==> config.mk <==
export PLATFORM = asap7
export DESIGN_NAME = edge_postproc
export DESIGN_NICKNAME = d
export VERILOG_FILES = /design/src/rtl/edge_pkg.sv /design/src/rtl/raster_counter.sv /design/src/rtl/edge_postproc.sv
export SDC_FILE = /design/constraint.sdc
export NUM_CORES = 1
export LEC_CHECK = 0
export BUFFER_PORTS_ARGS = -buffer_cell BUFx4_ASAP7_75t_R
export CAP_MARGIN = 20
export CORE_ASPECT_RATIO = 0.5
export CORE_UTILIZATION = 62
export CORNER = WC
export DETAILED_ROUTE_END_ITERATION = 8
export GPL_ROUTABILITY_DRIVEN = 0
export PLACE_DENSITY_LB_ADDON = 0.25
export SYNTH_ARGS = -nofsm -noshare
export SYNTH_HDL_FRONTEND = slang
export SYNTH_SLANG_ARGS = --single-unit
==> constraint.sdc <==
# times in ps, capacitances in fF
create_clock -name iCLK -period 840 [get_ports iCLK]
set_input_delay 126 -clock iCLK [delete_from_list [all_inputs] [get_ports iCLK]]
set_output_delay 126 -clock iCLK [all_outputs]
set_load 1 [all_outputs]
==> src/rtl/edge_pkg.sv <==
// +----------------------------------------------------------------------+
// | edge_pkg: shared types and constants for the edge post-processor.    |
// | Rev 1.0                                                              |
// +----------------------------------------------------------------------+
`default_nettype none

package edge_pkg;

  localparam logic [11:0] PIX_MAX   = 12'hFFF;
  localparam logic [10:0] MAG_SAT   = 11'd2047;
  localparam int          IMG_W_DEF = 640;
  localparam int          IMG_H_DEF = 480;

  typedef enum logic {S_IDLE, S_ACTIVE} pp_state_t;

  typedef struct packed {
    logic [10:0] mag;
    logic        hit;
    logic        mode;
    logic [10:0] x;
    logic [10:0] y;
    logic        last;
    logic        valid;
  } s1_payload_t;

endpackage

`default_nettype wire

==> src/rtl/raster_counter.sv <==
// +----------------------------------------------------------------------+
// | raster_counter: x/y raster position with advance enable and wrap.    |
// | Rev 1.0                                                              |
// +----------------------------------------------------------------------+
`default_nettype none

module raster_counter
  import edge_pkg::*;
#(
  parameter int IMG_W = IMG_W_DEF,
  parameter int IMG_H = IMG_H_DEF
) (
  input  logic        clk_i,
  input  logic        rst_i,
  input  logic        adv_i,
  output logic [10:0] x_o,
  output logic [10:0] y_o,
  output logic        x_wrap_o,
  output logic        last_o
);

  localparam logic [10:0] X_MAX = 11'(IMG_W - 1);
  localparam logic [10:0] Y_MAX = 11'(IMG_H - 1);

  logic [10:0] x_q, x_d;
  logic [10:0] y_q, y_d;

  assign x_wrap_o = (x_q == X_MAX);
  assign last_o   = x_wrap_o && (y_q == Y_MAX);
  assign x_o      = x_q;
  assign y_o      = y_q;

  always_comb begin
    x_d = x_q;
    y_d = y_q;
    if (adv_i) begin
      if (x_wrap_o) begin
        x_d = '0;
        y_d = last_o ? '0 : y_q + 11'd1;
      end else begin
        x_d = x_q + 11'd1;
      end
    end
  end

  always_ff @(posedge clk_i) begin
    if (rst_i) begin
      x_q <= '0;
      y_q <= '0;
    end else begin
      x_q <= x_d;
      y_q <= y_d;
    end
  end

endmodule

`default_nettype wire

==> src/rtl/edge_postproc.sv <==
// +----------------------------------------------------------------------+
// | edge_postproc: Sobel result -> grey RGB pixel, raster coordinates    |
// | and per-frame edge count. Rev 1.0                                    |
// +----------------------------------------------------------------------+
`default_nettype none

module edge_postproc
  import edge_pkg::*;
#(
  parameter int IMG_W  = 640,
  parameter int IMG_H  = 480,
  parameter int DATA_W = 12,
  parameter int CNT_W  = 19
) (
  input  logic              iCLK,
  input  logic              iRST,
  input  logic [DATA_W-1:0] iDATA,
  input  logic              iDVAL,
  input  logic              iMODE,
  input  logic [DATA_W-1:0] iTHRESH,
  output logic [DATA_W-1:0] oRed,
  output logic [DATA_W-1:0] oGreen,
  output logic [DATA_W-1:0] oBlue,
  output logic              oDVAL,
  output logic [10:0]       oX_Cont,
  output logic [10:0]       oY_Cont,
  output logic [CNT_W-1:0]  oEdge_Count,
  output logic              oFrame_Done
);

  logic [DATA_W-1:0] abs_w;
  logic [10:0]       mag_w;
  logic              hit_w;
  logic [10:0]       x_w, y_w;
  logic              last_w;
  logic              unused_xwrap_w;

  // Only -2048 sets the top bit of the absolute value; it saturates.
  assign abs_w = iDATA[DATA_W-1] ? (DATA_W'(0) - iDATA) : iDATA;
  assign mag_w = abs_w[DATA_W-1] ? MAG_SAT : abs_w[DATA_W-2:0];
  assign hit_w = ({1'b0, mag_w} >= iTHRESH);

  raster_counter #(
    .IMG_W (IMG_W),
    .IMG_H (IMG_H)
  ) u_raster (
    .clk_i    (iCLK),
    .rst_i    (iRST),
    .adv_i    (iDVAL),
    .x_o      (x_w),
    .y_o      (y_w),
    .x_wrap_o (unused_xwrap_w),
    .last_o   (last_w)
  );

  s1_payload_t s1_q, s1_d;

  always_comb begin
    s1_d       = '0;
    s1_d.mag   = mag_w;
    s1_d.hit   = hit_w;
    s1_d.mode  = iMODE;
    s1_d.x     = x_w;
    s1_d.y     = y_w;
    s1_d.last  = last_w;
    s1_d.valid = iDVAL;
  end

  logic [DATA_W-1:0] pix_w;
  logic [CNT_W-1:0]  run_q, run_inc_w;
  logic [DATA_W-1:0] pix_q;
  logic              dval_q, done_q;
  logic [10:0]       x_q, y_q;
  logic [CNT_W-1:0]  cnt_q;

  assign pix_w     = s1_q.mode ? (s1_q.hit ? PIX_MAX : '0) : {s1_q.mag, 1'b0};
  assign run_inc_w = run_q + {{(CNT_W-1){1'b0}}, s1_q.hit};

  always_ff @(posedge iCLK) begin
    if (iRST) begin
      s1_q   <= '0;
      pix_q  <= '0;
      dval_q <= 1'b0;
      done_q <= 1'b0;
      x_q    <= '0;
      y_q    <= '0;
      cnt_q  <= '0;
      run_q  <= '0;
    end else begin
      s1_q   <= s1_d;
      dval_q <= s1_q.valid;
      done_q <= s1_q.valid & s1_q.last;
      if (s1_q.valid) begin
        pix_q <= pix_w;
        x_q   <= s1_q.x;
        y_q   <= s1_q.y;
        // Frame total includes the last pixel's own hit.
        if (s1_q.last) begin
          cnt_q <= run_inc_w;
          run_q <= '0;
        end else begin
          run_q <= run_inc_w;
        end
      end
    end
  end

  assign oRed        = pix_q;
  assign oGreen      = pix_q;
  assign oBlue       = pix_q;
  assign oDVAL       = dval_q;
  assign oX_Cont     = x_q;
  assign oY_Cont     = y_q;
  assign oEdge_Count = cnt_q;
  assign oFrame_Done = done_q;

  pp_state_t state_q, state_d;

  always_comb begin
    state_d = state_q;
    case (state_q)
      S_IDLE:   if (iDVAL) state_d = S_ACTIVE;
      S_ACTIVE: if (iDVAL && last_w) state_d = S_IDLE;
      default:  state_d = S_IDLE;
    endcase
  end

  always_ff @(posedge iCLK) begin
    if (iRST) state_q <= S_IDLE;
    else      state_q <= state_d;
  end

endmodule

`default_nettype wire
== Word-level counts from Yosys, hierarchy flattened ==
Cells that the tools add are included.

* RAM bits: 0
* Bits of input ports: 28
* Flip-flop bits (word level): 133
* ROM bits: 0
* Latch bits: 0
* Output and inout port bits: 79
* Memories: 0

* Divide/modulo/power cells: 0
* Shift operators: 0
* Bitwise logic cells: 1
* $lt $le $gt $ge: 1
* Multipliers: 0
* Equality and inequality tests: 2
* $add $sub $neg: 4
* Reduce and logical (&&, ||, !) cells: 3
* Mux-type cells: 7

{| class="wikitable"
|+ Operator list
! operator !! count
|-
| 12-bit two-way mux || 3
|-
| 11-bit two-way mux || 3
|-
| 11-bit by 1-bit adder with 11-bit output (second input constant) || 2
|-
| 19-bit by 1-bit adder with 19-bit output || 1
|-
| 19-bit two-way mux || 1
|-
| 11-bit by 12-bit >= comparator with 1-bit output || 1
|-
| 1-bit by 12-bit subtractor with 12-bit output (first input constant) || 1
|-
| 11-bit by 10-bit == test with 1-bit output (second input constant) || 1
|-
| 11-bit by 9-bit == test with 1-bit output (second input constant) || 1
|-
| 2-bit AND reduction || 2
|-
| 1-bit AND || 1
|-
| 1-bit logical AND || 1
|}

== Logic depth before layout (Yosys ltp) ==
Gate-level depths: netlist of the first run.

* Word-level depth: 4
* Depth in mapped cells: 10
* Gate-level depth less buffers: 8

== Cells and area by module ==
From an unflattened synthesis of the first run, not the netlist that was laid out.

* Cell total of the unflattened synthesis: 789
* Area total of the unflattened synthesis: 98.400 um^2

{| class="wikitable"
|+ By module, submodules not included
! module !! cells each !! instances !! area each (um^2)
|-
| edge_postproc || 644 || 1 || 79.986
|-
| raster_counter || 145 || 1 || 18.415
|}

== Least setup slack after synthesis of the first run ==
No wires, ideal clock.

* Kind: register to register
* Start: register run_q[0]
* End: register run_q[18]
* Buffers on the path: 1
* Setup time: 27.6 ps
* Data arrival time: 550.8 ps
* Data required time: 812.4 ps
* Cell stages (with the launch flop): 10
* Path slack: 261.6 ps
* Cell sequence: DFFHQNx1 -> OR5x2 -> OR5x1 -> BUFx6f -> OR3x2 -> OR2x6 -> NOR2x2 -> XNOR2x1 -> AO22x2 -> AND2x4

* Longest elaborated chain between the ends: 2

{| class="wikitable"
|+ RTL lines
! what !! RTL line !! RTL
|-
| start, declared || edge_postproc.sv:70 || <nowiki>logic [CNT_W-1:0] run_q, run_inc_w;</nowiki>
|-
| start signal, assigned || edge_postproc.sv:102 || <nowiki>run_q <= run_inc_w;</nowiki>
|-
| 19-bit by 1-bit adder with 19-bit output || edge_postproc.sv:77 || <nowiki>assign run_inc_w = run_q + {{(CNT_W-1){1'b0}}, s1_q.hit};</nowiki>
|-
| 19-bit two-way mux || edge_postproc.sv:98 || <nowiki>if (s1_q.last) begin</nowiki>
|}

No other way between the ends.
A chain may end at the register's enable or synchronous reset.

== Final worst setup path of the first run ==
* Start: register s1_q[25] in the netlist's numbering
* End: register run_q[18]

* Longest elaborated chain between the ends: 2

{| class="wikitable"
|+ RTL lines
! what !! RTL line !! RTL
|-
| start, declared || edge_postproc.sv:56 || <nowiki>s1_payload_t s1_q, s1_d;</nowiki>
|-
| start signal, assigned || edge_postproc.sv:81 || <nowiki>s1_q <= '0;</nowiki>
|-
| start signal, assigned || edge_postproc.sv:90 || <nowiki>s1_q <= s1_d;</nowiki>
|-
| 19-bit by 1-bit adder with 19-bit output || edge_postproc.sv:77 ||
|-
| 19-bit two-way mux || edge_postproc.sv:98 ||
|}

No other way between the ends.

==> metrics list, run 1 <==
* Setup repair after global routing missed its margin: no
* Die footprint: 208 um^2
- Crit Path Class: reg2reg
* Synthesized instance count: 742
- Count of clock tree sinks: 133
- In this run the critical register-to-register path is launched from s1_q[25]$_SDFF_PP0_.
- The area growth from synthesis to layout is 14.4%.
- Number of buffers between clock root and the deepest sink: 2
* Initial DRC count: 166
* Status: finished clean
- Count of placed standard cells in the final layout, fillers left out: 856
- Cell types occupying the most area after synthesis: DFFHQNx1, BUFx2, NOR2x1
- Wire length of the first global-routing pass: 2.51 mm
* M3 WL post-DR: 755 um
- Pre-CTS setup slack: 225 ps
* Flip-flop and latch count after synthesis: roughly 130
- Port Buffers: 106
- Half-perimeter wire length of the detailed placement result: 1.06 mm
- Via density per instance: 7.01
* Synth warn: 1
- CTS placed an instance of BUFx4 at the clock tree root.
- Based on the critical path, the design can be clocked at up to 1610 MHz.
- For the final routed database, the setup TNS stands at 0 ps.
- The final-report hold violation count is 0.
* Overall track demand over capacity in global routing: 0.0922
- The final layout contains routed wiring with a total length of around 1.5 mm.
* Mean cell area of the mapped netlist: 0.127 um^2
- Register area share after synthesis: 0.413
* Simple-Gate Fraction of Synth Area: 0.244
- Length of routed wiring on M2: ~570 um
- Element type at the critical path end: register
* Number of top-level pins: 107
- The startpoint identified for the worst hold timing path is iMODE.
* Hold Path Stages: 2
* Static Leakage: 1530 nW
- Critical Path AT: roughly 720 ps
* Post-route fraction of the period consumed by the critical path: 0.739
- Post-layout util: 0.741
- Skew-Pair Late Insertion Delay: 124 ps
* Number of levels the H-tree was split into: 4
- Final-stage net count: 809
- The detail route stage leaves a number of antenna-violating nets equal to 0.
- Top cell type by total area after synthesis: DFFHQNx1
* Destination of the worst register-to-register timing path: run_q[18]$_SDFFE_PP0P_
* Path depth of the worst reg2reg path: 8
- Layout Cell Area excl Fill: 107 um^2
- Netlist area before placement: 93.9 um^2
- In this run the worst path has a maximum fanout of 9.
- TritonCTS built the clock tree.
- In this run the post-CTS setup repair buffer count came out at 0.
- Post-CTS repair changed the size of 0 cells.
* Total grt overflow: 0
* Count of hold buffers inserted by post-cts repair: 0
* Fraction of the mapped netlist area in compound gates: 0.186
- The floorplan step defined a core boundary enclosing 145 um^2.
- Via count of the first global-routing pass: 5782
* Number of distinct standard cells referenced by the synthesized netlist: between 40 and 50
- Pin count of the biggest net entering global routing: 64
* Hold Path End: s1_q[24]$_SDFF_PP0_
- Setup slack on the worst reg-to-reg path comes out at 219 ps.
- For this block, the via count after detailed routing is 5999.
- For the pin with the worst max-slew slack, the measured transition is 255 ps.
* Diodes inserted: 0
- The placed instances occupy a cell area of 100 um^2.
- The max-slew violation count was 0.
- Most common library cell in the layout ignoring fill and taps: DFFHQNx1
- Combinational family with the most area after synthesis: simple AND/OR/NAND/NOR gates
- The routed design uses 133 um of M4 wire.
- Fraction of synthesized cell area in xor and xnor cells: 0.0377
- The first detailed-routing pass took 4 iterations.
- Dividing the detail-routed wire length by the instance count gives 1.77 um.
* Die Y: 10.7 um
- After floorplanning, the core was divided into 31 placement rows.
* Max cap viols: 0
* Tightest Hold Check Type: in2reg
- The die is 19.4 um wide.
- Share of post-route cells with drive strength above 1: 0.378
- Pwr Density: 3340 nW/um^2
- IR analysis of the VDD net gives a maximum drop of 1.52 mV.
- Top library cells by usage in the layout, fill and taps aside: DFFHQNx1, BUFx4, INVx1, NOR2x1, NAND2x1
* Share of the synthesized area in the top cell type: 0.413
- Effective utilization at floorplan: 0.647
- Data required time of the worst path: between 900 and 1000 ps
* Total setup violations reported at the end of the flow: 0
- Of the total synthesized cell area, the portion taken by full adders, half adders and majority gates is 0.00279.
- Critical path startpoint: s1_q[25]$_SDFF_PP0_
- Once placement completed, the tool counted placed cells totaling 824.
* Total clock buffers created by CTS: 17
- Once routing completed, OpenROAD measured the worst setup slack at between 200 and 250 ps.
- Between clock sinks in the finished design, the worst skew comes to 8.94 ps.
* Remaining routing DRC violations: 0
* Category of the worst setup path launch point: register
* Normalized max-slew margin: 0.203
- The number of nets handed over by synthesis was 770.
- Clock transition at the registers of the reported paths: roughly 26 ps
- Period minus WS final: 621 ps
-- final cells by class --
| cell class | instances | area, um^2 |
|---|---|---|
| Multi-Input combinational cell | 425 | 44.2 |
| Fill cell | 724 | 37.6 |
| Inverter | 95 | 4.21 |
| Timing Repair Buffer | 109 | 11.0 |
| Clock buffer | 21 | 4.65 |
| Clock inverter | 11 | 2.76 |
| Sequential cell | 133 | 38.8 |
| Tap cell | 62 | 1.81 |
-- logic make-up after synthesis --
group	after synthesis
adders and majority gates	2
AOI/OAI and AO/OA	148
and+or+nand+nor	253
buffers and inverters	184
xor gates and xnor gates	22
DFF	133
-- registers in the layout, indices dropped and copies added (netlist names) --
| name | count |
|---|---|
| oDVAL | 1 |
| u_raster.y_o | 11 |
| oBlue | 12 |
| run_q | 19 |
| oFrame_Done | 1 |
| oEdge_Count | 19 |
| u_raster.x_o | 11 |
| oY_Cont | 11 |
| s1_q | 37 |
| oX_Cont | 11 |
-- worst max-delay path by stage --
stage / to / slack [ps] / cells past startpoint
floorplan: run_q[18]$_SDFFE_PP0P_ / 262 / 9
global placement: run_q[18]$_SDFFE_PP0P_ / 233 / 8
detailed placement: run_q[18]$_SDFFE_PP0P_ / 225 / 8
CTS: run_q[18]$_SDFFE_PP0P_ / 220 / 8
global route: run_q[18]$_SDFFE_PP0P_ / 206 / 8
finish: run_q[18]$_SDFFE_PP0P_ / 219 / 8
-- critical path: stages, from the launching register on --
cell,delay [ps]
DFFHQNx1,115
OR5x2,107
OR5x1,122
OR3x2,83
OR2x6,51
NOR2x2,17
XNOR2x1,35
AO22x2,39
AND2x4,28
-- per-stage QoR --
step	power (W)	hold slack, ps
after CTS	0.000360	40.1
after detailed placement	0.000192	82.6
final	0.000359	41.6
after global placement	0.000192	82.3
after global routing	0.000367	35.7
after floorplan	0.000184	78.3
-- power by group --
group          internal [W]  switching, W   total, W
clock network      0.000101     0.0000713   0.000172
registers          0.000152    0.00000218   0.000154
logic             0.0000165     0.0000147  0.0000323
total              0.000269     0.0000882   0.000359
-- metal layers --
layer,global-route usage,vias to the layer above,part of all wire
M1,-,2455,-
M2,0.182,3187,0.38
M3,0.196,295,0.50
M4,0.0400,62,0.088
M5,0.0313,0,0.033
M6,0,0,0
M7,0,-,0
-- cells in the mapped netlist --
cell type,instances
DFFHQNx1,133
INVx1,95
BUFx2,83
NOR2x1,56
NAND2x1,51
AND2x2,47
AO21x1,35
OA211x2,32
OR3x1,32
AND3x1,23
OA21x2,23
OR2x2,18
AOI211x1,15
AOI21x1,12
OAI21x1,12
XNOR2x2,12
OR4x1,9
XOR2x2,9
AO22x1,8
AO32x1,4
OR5x1,4
BUFx6f,3
OR4x2,3
AND5x1,2
AO31x2,2
BUFx3,2
MAJx2,2
AND2x4,1
AND4x1,1
AO211x2,1
AO22x2,1
AOI22x1,1
BUFx4f,1
NAND3x1,1
NOR2x2,1
NOR3x1,1
OA31x2,1
OAI22x1,1
OR2x6,1
OR3x2,1
OR5x2,1
XNOR2x1,1
No activity file was read; power rests on OpenSTA's default activity.
==> inputs of run 2 (changes only) <==
--- a/config.mk
+++ b/config.mk
@@ -8,7 +8,7 @@
 export BUFFER_PORTS_ARGS = -buffer_cell BUFx4_ASAP7_75t_R
 export CAP_MARGIN = 20
 export CORE_ASPECT_RATIO = 0.5
-export CORE_UTILIZATION = 62
+export CORE_UTILIZATION = 52
 export CORNER = WC
 export DETAILED_ROUTE_END_ITERATION = 8
 export GPL_ROUTABILITY_DRIVEN = 0
==> constraint.sdc (replaced) <==
# times in ps, capacitances in fF
create_clock -name iCLK -period 550 [get_ports iCLK]
set_input_delay 82.5 -clock iCLK [delete_from_list [all_inputs] [get_ports iCLK]]
set_output_delay 82.5 -clock iCLK [all_outputs]
set_load 1 [all_outputs]
==> run 2 against run 1 <==
Against the previous run:
- non-clock buffer count grew 29
- sequential share of layout area shrank 0.17 points
- clock skew grew 0.62 ps
- core utilization shrank 12 points
- global-route usage shrank 1.3 points
- routed wire length grew 2.4%
- worst hold slack lost 33 ps
- largest power group is now registers
==> metrics list, run 2 (synthesized netlist as in run 1, its figures left out) <==
* Status: finished clean (unchanged)
- Period minus WS final: 515 ps (was 621 ps)
* Cell type group with the largest total delay on the critical path: simple AND/OR/NAND/NOR gates (unchanged)
- Remaining routing DRC violations: 0 (unchanged)
- Count of clock tree sinks: 133 (unchanged)
- Static Leakage: 1550 nW (was 1530 nW)
* Clock transition at the registers of the reported paths: 24 ps (was 26 ps)
* Net Switching: 0.000124 W (was 0.0000882 W)
- Final routed wire length divided by cell count: 1.74 um (was 1.77 um)
- The data arrival time of the critical path was 614 ps (was 723 ps).
* Data required time of the worst path: 649 ps (was 942 ps)
- The utilization of the core after routing is 0.620 (was 0.741).
* Total internal power: 0.000388 W (was 0.000269 W)
- The number of iterations in the first detailed-routing pass came to 3 (was 4).
- Share of post-route cells with drive strength above 1: 0.400 (was 0.378)
* Port Buffers: 106 (unchanged)
- Normalized max-slew margin: 0.356 (was 0.203)
- Overall track demand over capacity in global routing: 0.0795 (was 0.0922)
* Die footprint: 242 um^2 (was 208 um^2)
- Half-perimeter wire length of the detailed placement result: 1.12 mm (was 1.06 mm)
- Number of setup buffers added after CTS: 0 (unchanged)
- Top library cells by usage in the layout, fill and taps aside: DFFHQNx1, BUFx4, INVx1, NOR2x1, NAND2x1 (unchanged)
- The top-level port count is 107 (unchanged).
- Worst slew pin tran: 206 ps (was 255 ps)
* Layout Cell Area excl Fill: 108 um^2 (was 107 um^2)
* Effective utilization at floorplan: 0.540 (was 0.647)
- The number of nets with antenna violations after routing was 0 (unchanged).
- Most flops, register: s1_q (unchanged)
* Die extent in x: 21.0 um (was 19.4 um)
- The clock power share came to 0.444 (was 0.480).
- The class of the tightest hold or removal check is in2reg (unchanged).
- Number of filler cells placed in the layout: 927 (was 724)
- Crit Path Class: reg2reg (unchanged)
- The largest voltage drop on the vdd net was 2.32 mV (was 1.52 mV).
- Number of placement rows: 34 (was 31)
- Total grt overflow: 0 (unchanged)
* Resize count post-CTS: 0 (unchanged)
- Pwr Density: 4760 nW/um^2 (was 3340 nW/um^2)
* Via count of the first global-routing pass: 5636 (was 5782)
- The final-report hold violation count was 0 (unchanged).
* Most common library cell in the layout ignoring fill and taps: DFFHQNx1 (unchanged)
- The flip-flop and latch area came to 38.8 um^2 (unchanged).
* Wire length of the first global-routing pass: 2.55 mm (was 2.51 mm)
* Length of routed wiring on M2: 629 um (was 574 um)
- The final net count is 838 (was 809).
- The maximum operating frequency was 1940 MHz (was 1610 MHz).
- Initial DRC count: 79 (was 166)
- The number of setup violations in the final report is 0 (unchanged).
- The fraction of power consumed by combinational cells came to 0.099 (was 0.090).
* Clock tree from TritonCTS: built (unchanged)
- The number of cells in the design after placement was 858 (was 824).
* Cell at the root of the clock tree: BUFx4 (unchanged)
- DP Area: 102 um^2 (was 100 um^2)
- The max capacitance violation total came to 0 (unchanged).
- Area occupied by multi-input gates: 44.2 um^2 (unchanged)
- The max-slew violation count came to 0 (unchanged).
- The synthesis-to-finish area growth is 15.0% (was 14.4%).
* Number of buffers between clock root and the deepest sink: 2 (unchanged)
* Number of levels the H-tree was split into: 4 (unchanged)
* Placeable core region: 174 um^2 (was 145 um^2)
- M3 WL post-DR: 734 um (was 755 um)
- The sequential power share is 0.457 (was 0.430).
* Skew-Pair Late Insertion Delay: 123 ps (was 124 ps)
- The critical path startpoint category is a register (unchanged).
- The switching share of power was 0.242 (was 0.246).
- Via density per instance: 6.72 (was 7.01)
- The wire length after detailed routing is 1.55 mm (was 1.51 mm).
- The wire length on M4 came to 138 um (was 133 um).
- The number of CTS-inserted buffers is 17 (unchanged).
* Count of hold buffers inserted by post-cts repair: 1 (was 0)
- The largest fanout on the critical path was 6 (was 9).
* Count of placed standard cells in the final layout, fillers left out: 891 (was 856)
* Final Hold Slack: 8.61 ps (was 41.6 ps)
* Diodes inserted: 0 (unchanged)
- The pin count of the biggest net entering global routing is 45 (was 64).
* Buffers and inverters on the worst path: 0 (unchanged)
- The critical-path cell with the highest stage delay is OR5x2 (was OR5x1).
* Element type at the critical path end: register (unchanged)
- The largest stage delay on the critical path is 91 ps (was 122 ps).
- The y dimension of the die came to 11.5 um (was 10.7 um).
* Post-route fraction of the period consumed by the critical path: 0.937 (was 0.739)
- Crit-path cells: OR5x2, OR5x1, OR3x2, OR2x6, NOR2x2, XNOR2x1, AO22x2, AND2x4 (unchanged).
- DR vias: 5990 (was 5999)
- The final setup skew was 9.56 ps (was 8.94 ps).
- Setup repair after global routing missed its margin: no (unchanged)
* Number of flip-flops in the largest register: 37 (unchanged)
-- run 2: worst paths after layout --
| check | from | to | slack [ps] | depth (start not counted) |
|---|---|---|---|---|
| worst max-delay path | run_q[3]$_SDFFE_PP0P_ | run_q[18]$_SDFFE_PP0P_ | 35 | 8 |
| worst min-delay path | iDVAL | s1_q[0]$_SDFF_PP0_ | 9 | 2 |
| worst max register to register | run_q[3]$_SDFFE_PP0P_ | run_q[18]$_SDFFE_PP0P_ | 35 | 8 |
| worst min register to register | u_raster.y_o[10]$_SDFFE_PP0P_ | s1_q[12]$_SDFF_PP0_ | 76 | 1 |
-- run 2: layout make-up --
| cell class | count | share of cell area |
|---|---|---|
| multi-input cells | 425 | 0.409 |
| flip-flops and latches | 133 | 0.359 |
| repair buffers | 138 | 0.122 |
| inverters | 95 | 0.0390 |
| clock buffers | 21 | 0.0377 |
| well taps | 68 | 0.0184 |
| clock inverters | 11 | 0.0139 |
-- run 2: metrics by stage --
step / total power (W) / setup slack, ps / TNS, ps
3_5_place_dp: 0.000294 / 20.3 / 0
4_1_cts: 0.000517 / 34.2 / 0
5_1_grt: 0.000527 / 24.3 / 0
3_3_place_gp: 0.000293 / 26.6 / 0
2_1_floorplan: 0.000281 / -28.1 / -29.2
6_report: 0.000514 / 34.9 / 0
-- run 2: power groups by stage --
stage | clock, W | combinational, W | sequential (W)
after floorplan | 0 | 0.0000383 | 0.000242
after detailed placement | 0 | 0.0000513 | 0.000242
after CTS | 0.000231 | 0.0000515 | 0.000235
after global placement | 0 | 0.0000509 | 0.000242
after global routing | 0.000238 | 0.0000537 | 0.000235
final | 0.000228 | 0.0000510 | 0.000235
-- run 2: worst register-to-register path, delay by kind of cell, from the launching register on --
| family | cells | stage delay (ps) |
|---|---|---|
| xor gates and xnor gates | 1 | 36 |
| DFF | 1 | 81 |
| AOI/OAI and AO/OA | 1 | 39 |
| and+or+nand+nor | 6 | 338 |
-- run 2: layer usage --
layer / track usage / part of all wire
M6: 0 / 0
M4: 0.0356 / 0.089
M7: 0 / 0
M5: 0.0235 / 0.030
M2: 0.178 / 0.41
M3: 0.154 / 0.47
==> inputs of run 3 (changes only) <==
--- a/config.mk
+++ b/config.mk
@@ -13,6 +13,7 @@
 export DETAILED_ROUTE_END_ITERATION = 8
 export GPL_ROUTABILITY_DRIVEN = 0
 export PLACE_DENSITY_LB_ADDON = 0.25
+export REMOVE_ABC_BUFFERS = 1
 export SYNTH_ARGS = -nofsm -noshare
 export SYNTH_HDL_FRONTEND = slang
 export SYNTH_SLANG_ARGS = --single-unit
==> run 3 against run 2 <==
Against the previous run:
- setup slack got worse by 5.8 ps
- global-route usage up 0.13 points
- sequential power barely moved
- count of clock-buffer cells in the layout unchanged
- flip-flop and latch count stayed put
- die area is the same
- largest cell class unchanged
- final cell count shrank 0.34%
- core utilization is 0.13 points higher
- highest routed layer unchanged
- total power grew 4.4%
- clock power is 9.6% higher
==> metrics list, run 3 (synthesized netlist as in run 1, its figures left out) <==
- Clock tree from TritonCTS: built (unchanged)
* Diodes inserted: 0 (unchanged)
* Number of top-level pins: 107 (unchanged)
- The register containing the most flip-flops in the final layout is s1_q (unchanged).
* Crit-path cells: OR5x2, OR5x1, OR3x2, OR2x6, NOR2x2, XNOR2x1, AO22x2, AND2x4 (unchanged)
- Die footprint: 242 um^2 (unchanged)
- Data required time of the worst path: 649 ps (about the same)
* Crit Path Class: reg2reg (unchanged)
- The via density per instance is 6.74 (was 6.72).
* Port Buffers: 106 (unchanged)
- Final antenna-violating net count: 0 (unchanged)
- The net switching power was 0.000124 W (about the same).
- Max Freq: 1920 MHz (was 1940 MHz)
- Final-stage net count: 835 (was 838)
- Cell type group with the largest total delay on the critical path: simple AND/OR/NAND/NOR gates (unchanged)
- The via count of the first global-routing pass was 5758 (was 5636).
- The number of setup violations in the final report is 0 (unchanged).
* Die extent in x: 21.0 um (unchanged)
- Top library cells by usage in the layout, fill and taps aside: DFFHQNx1, BUFx4, INVx1, NOR2x1, NAND2x1 (unchanged).
* Element type at the critical path end: register (unchanged)
* Max cap viols: 0 (unchanged)
- Remaining routing DRC violations: 0 (unchanged)
- The core outline area came to 174 um^2 (unchanged).
- Pin count of the biggest net entering global routing: 43 (was 45)
- Initial DRC count: 150 (was 79)
* Area occupied by multi-input gates: 44.2 um^2 (unchanged)
* Total routed wirelength: 1.55 mm (about the same)
- The period utilization was 0.947 (was 0.937).
- Setup repair after global routing missed its margin: no (unchanged).
- The largest stage delay on the critical path came to 91 ps (about the same).
- Proportion of power drawn by the clock network: 0.466 (was 0.444)
- The routed length per placed instance came to 1.74 um (about the same).
* Final Hold Slack: 10.3 ps (was 8.61 ps)
* Clock transition at the registers of the reported paths: 23 ps (was 24 ps)
- The most common cell after layout, fill and taps aside was DFFHQNx1 (unchanged).
- The leakage power came to 1560 nW (was 1550 nW).
* Total iterations of the first detailed-routing run: 4 (was 3)
- Total clock buffers created by CTS: 17 (unchanged)
* Critical Path AT: 620 ps (was 614 ps)
- The clock root buffer is BUFx4 (unchanged).
* Synth-to-Final Area Change: 15.2% (was 15.0%)
- The switching share of power was 0.230 (was 0.242).
* Final hold violations: 0 (unchanged)
- Total internal power: 0.000411 W (was 0.000388 W)
- The flip-flop and latch area is 38.8 um^2 (unchanged).
- The largest fanout on the critical path is 6 (unchanged).
- The number of fill cells is 914 (was 927).
* Slowest-stage cell, CP: DFFHQNx1 (was OR5x2)
- The sequential power share is 0.439 (was 0.457).
* Number of levels the H-tree was split into: 4 (unchanged)
- Worst slew pin tran: 216 ps (was 206 ps)
- The relative max-transition margin was 0.324 (was 0.356).
- Die Y: 11.5 um (unchanged)
- Skew-Pair Late Insertion Delay: 122 ps (was 123 ps)
* VDD IR max: 2.52 mV (was 2.32 mV)
* Pwr Density: 4960 nW/um^2 (was 4760 nW/um^2)
- The number of buffers and inverters on the critical path was 0 (unchanged).
* Number of flip-flops in the largest register: 37 (unchanged)
- The critical path startpoint category is a register (unchanged).
* TNS Setup: 0 ps (unchanged)
- Status: finished clean (unchanged)
* Share of post-route cells with drive strength above 1: 0.398 (was 0.400)
* Number of placement rows: 34 (unchanged)
- Wire length of the first global-routing pass: 2.59 mm (was 2.55 mm)
- The final setup skew was 9.06 ps (was 9.56 ps).
- Count of clock tree sinks: 133 (unchanged)
- Count of final max-slew check failures: 0 (unchanged)
* Number of buffers between clock root and the deepest sink: 2 (unchanged)
* DR vias: 5983 (was 5990)
- The effective utilization at floorplan came to 0.540 (unchanged).
- The class of the tightest hold or removal check is in2reg (unchanged).
* Half-perimeter wire length of the detailed placement result: 1.14 mm (was 1.12 mm)
* Total grt overflow: 0 (unchanged)
- The total track usage came to 0.0808 (was 0.0795).
- The time the final worst path needs with I/O delays and setup came to 521 ps (was 515 ps).
- The fraction of power consumed by combinational cells is 0.095 (was 0.099).
[run 3: cell count changes in the layout (fill, tap and decap cells not counted), sizes merged]
cell     delta
INV         +1
BUF         -3
CKINVDC     -1
[run 3: per-stage QoR]
stage / setup WS (ps) / total power, W / utilization / area [um^2] / cells
after floorplan: -307 / 0.000273 / - / 87.1 / 653
after global placement: 25.9 / 0.000293 / 0.587 / 102 / 854
after detailed placement: 19.5 / 0.000294 / 0.587 / 102 / 854
after CTS: 32.1 / 0.000539 / 0.622 / 108 / 888
after global routing: 19.9 / 0.000549 / 0.622 / 108 / 888
final: 29.1 / 0.000536 / 0.622 / 108 / 888
[run 3: cell type report]
| type | instances | area share |
|---|---|---|
| Tap cell | 68 | 0.0183 |
| Inverter | 95 | 0.0390 |
| Clock buffer | 21 | 0.0439 |
| Multi-Input combinational cell | 425 | 0.409 |
| Sequential cell | 133 | 0.359 |
| Timing Repair Buffer | 135 | 0.120 |
| Clock inverter | 11 | 0.0112 |
[run 3: power by group through the flow]
stage               sequential, W  combinational (W)  clock [W]
global placement         0.000243          0.0000506          0
global route             0.000235          0.0000537   0.000260
detailed placement       0.000243          0.0000510          0
finish                   0.000235          0.0000509   0.000250
CTS                      0.000235          0.0000514   0.000252
floorplan                0.000244          0.0000296          0
[run 3: worst register-to-register path, delay by kind of cell, from the launching register on]
kind             cells  stage delay (ps)
flip-flops           1               91
AO/OA/AOI/OAI        1               40
AND/OR/NAND/NOR      6              332
XOR/XNOR             1               36
[run 3: timing repair]
item                                   CTS  global route
setup buffers                            0             0
endpoints found under the hold margin    2             0
hold buffers                             2             0
resized for setup                        0             0
[run 3: metal layers]
layer  track usage  vias up  wire [um]
M7               0        -          0
M6               0        0          0
M5          0.0221        0         47
M4          0.0338       71        124
M3           0.153      241        715
M2           0.188     3165        661
M1               -     2506          -
[run 3: path summary, 6_finish.rpt]
check	endpoint	startpoint	depth (start not counted)	slack, ps
max	run_q[18]$_SDFFE_PP0P_	s1_q[25]$_SDFF_PP0_	8	29
min	s1_q[0]$_SDFF_PP0_	iDVAL	2	10
max reg2reg	run_q[18]$_SDFFE_PP0P_	s1_q[25]$_SDFF_PP0_	8	29
min reg2reg	s1_q[12]$_SDFF_PP0_	u_raster.y_o[10]$_SDFFE_PP0P_	1	76
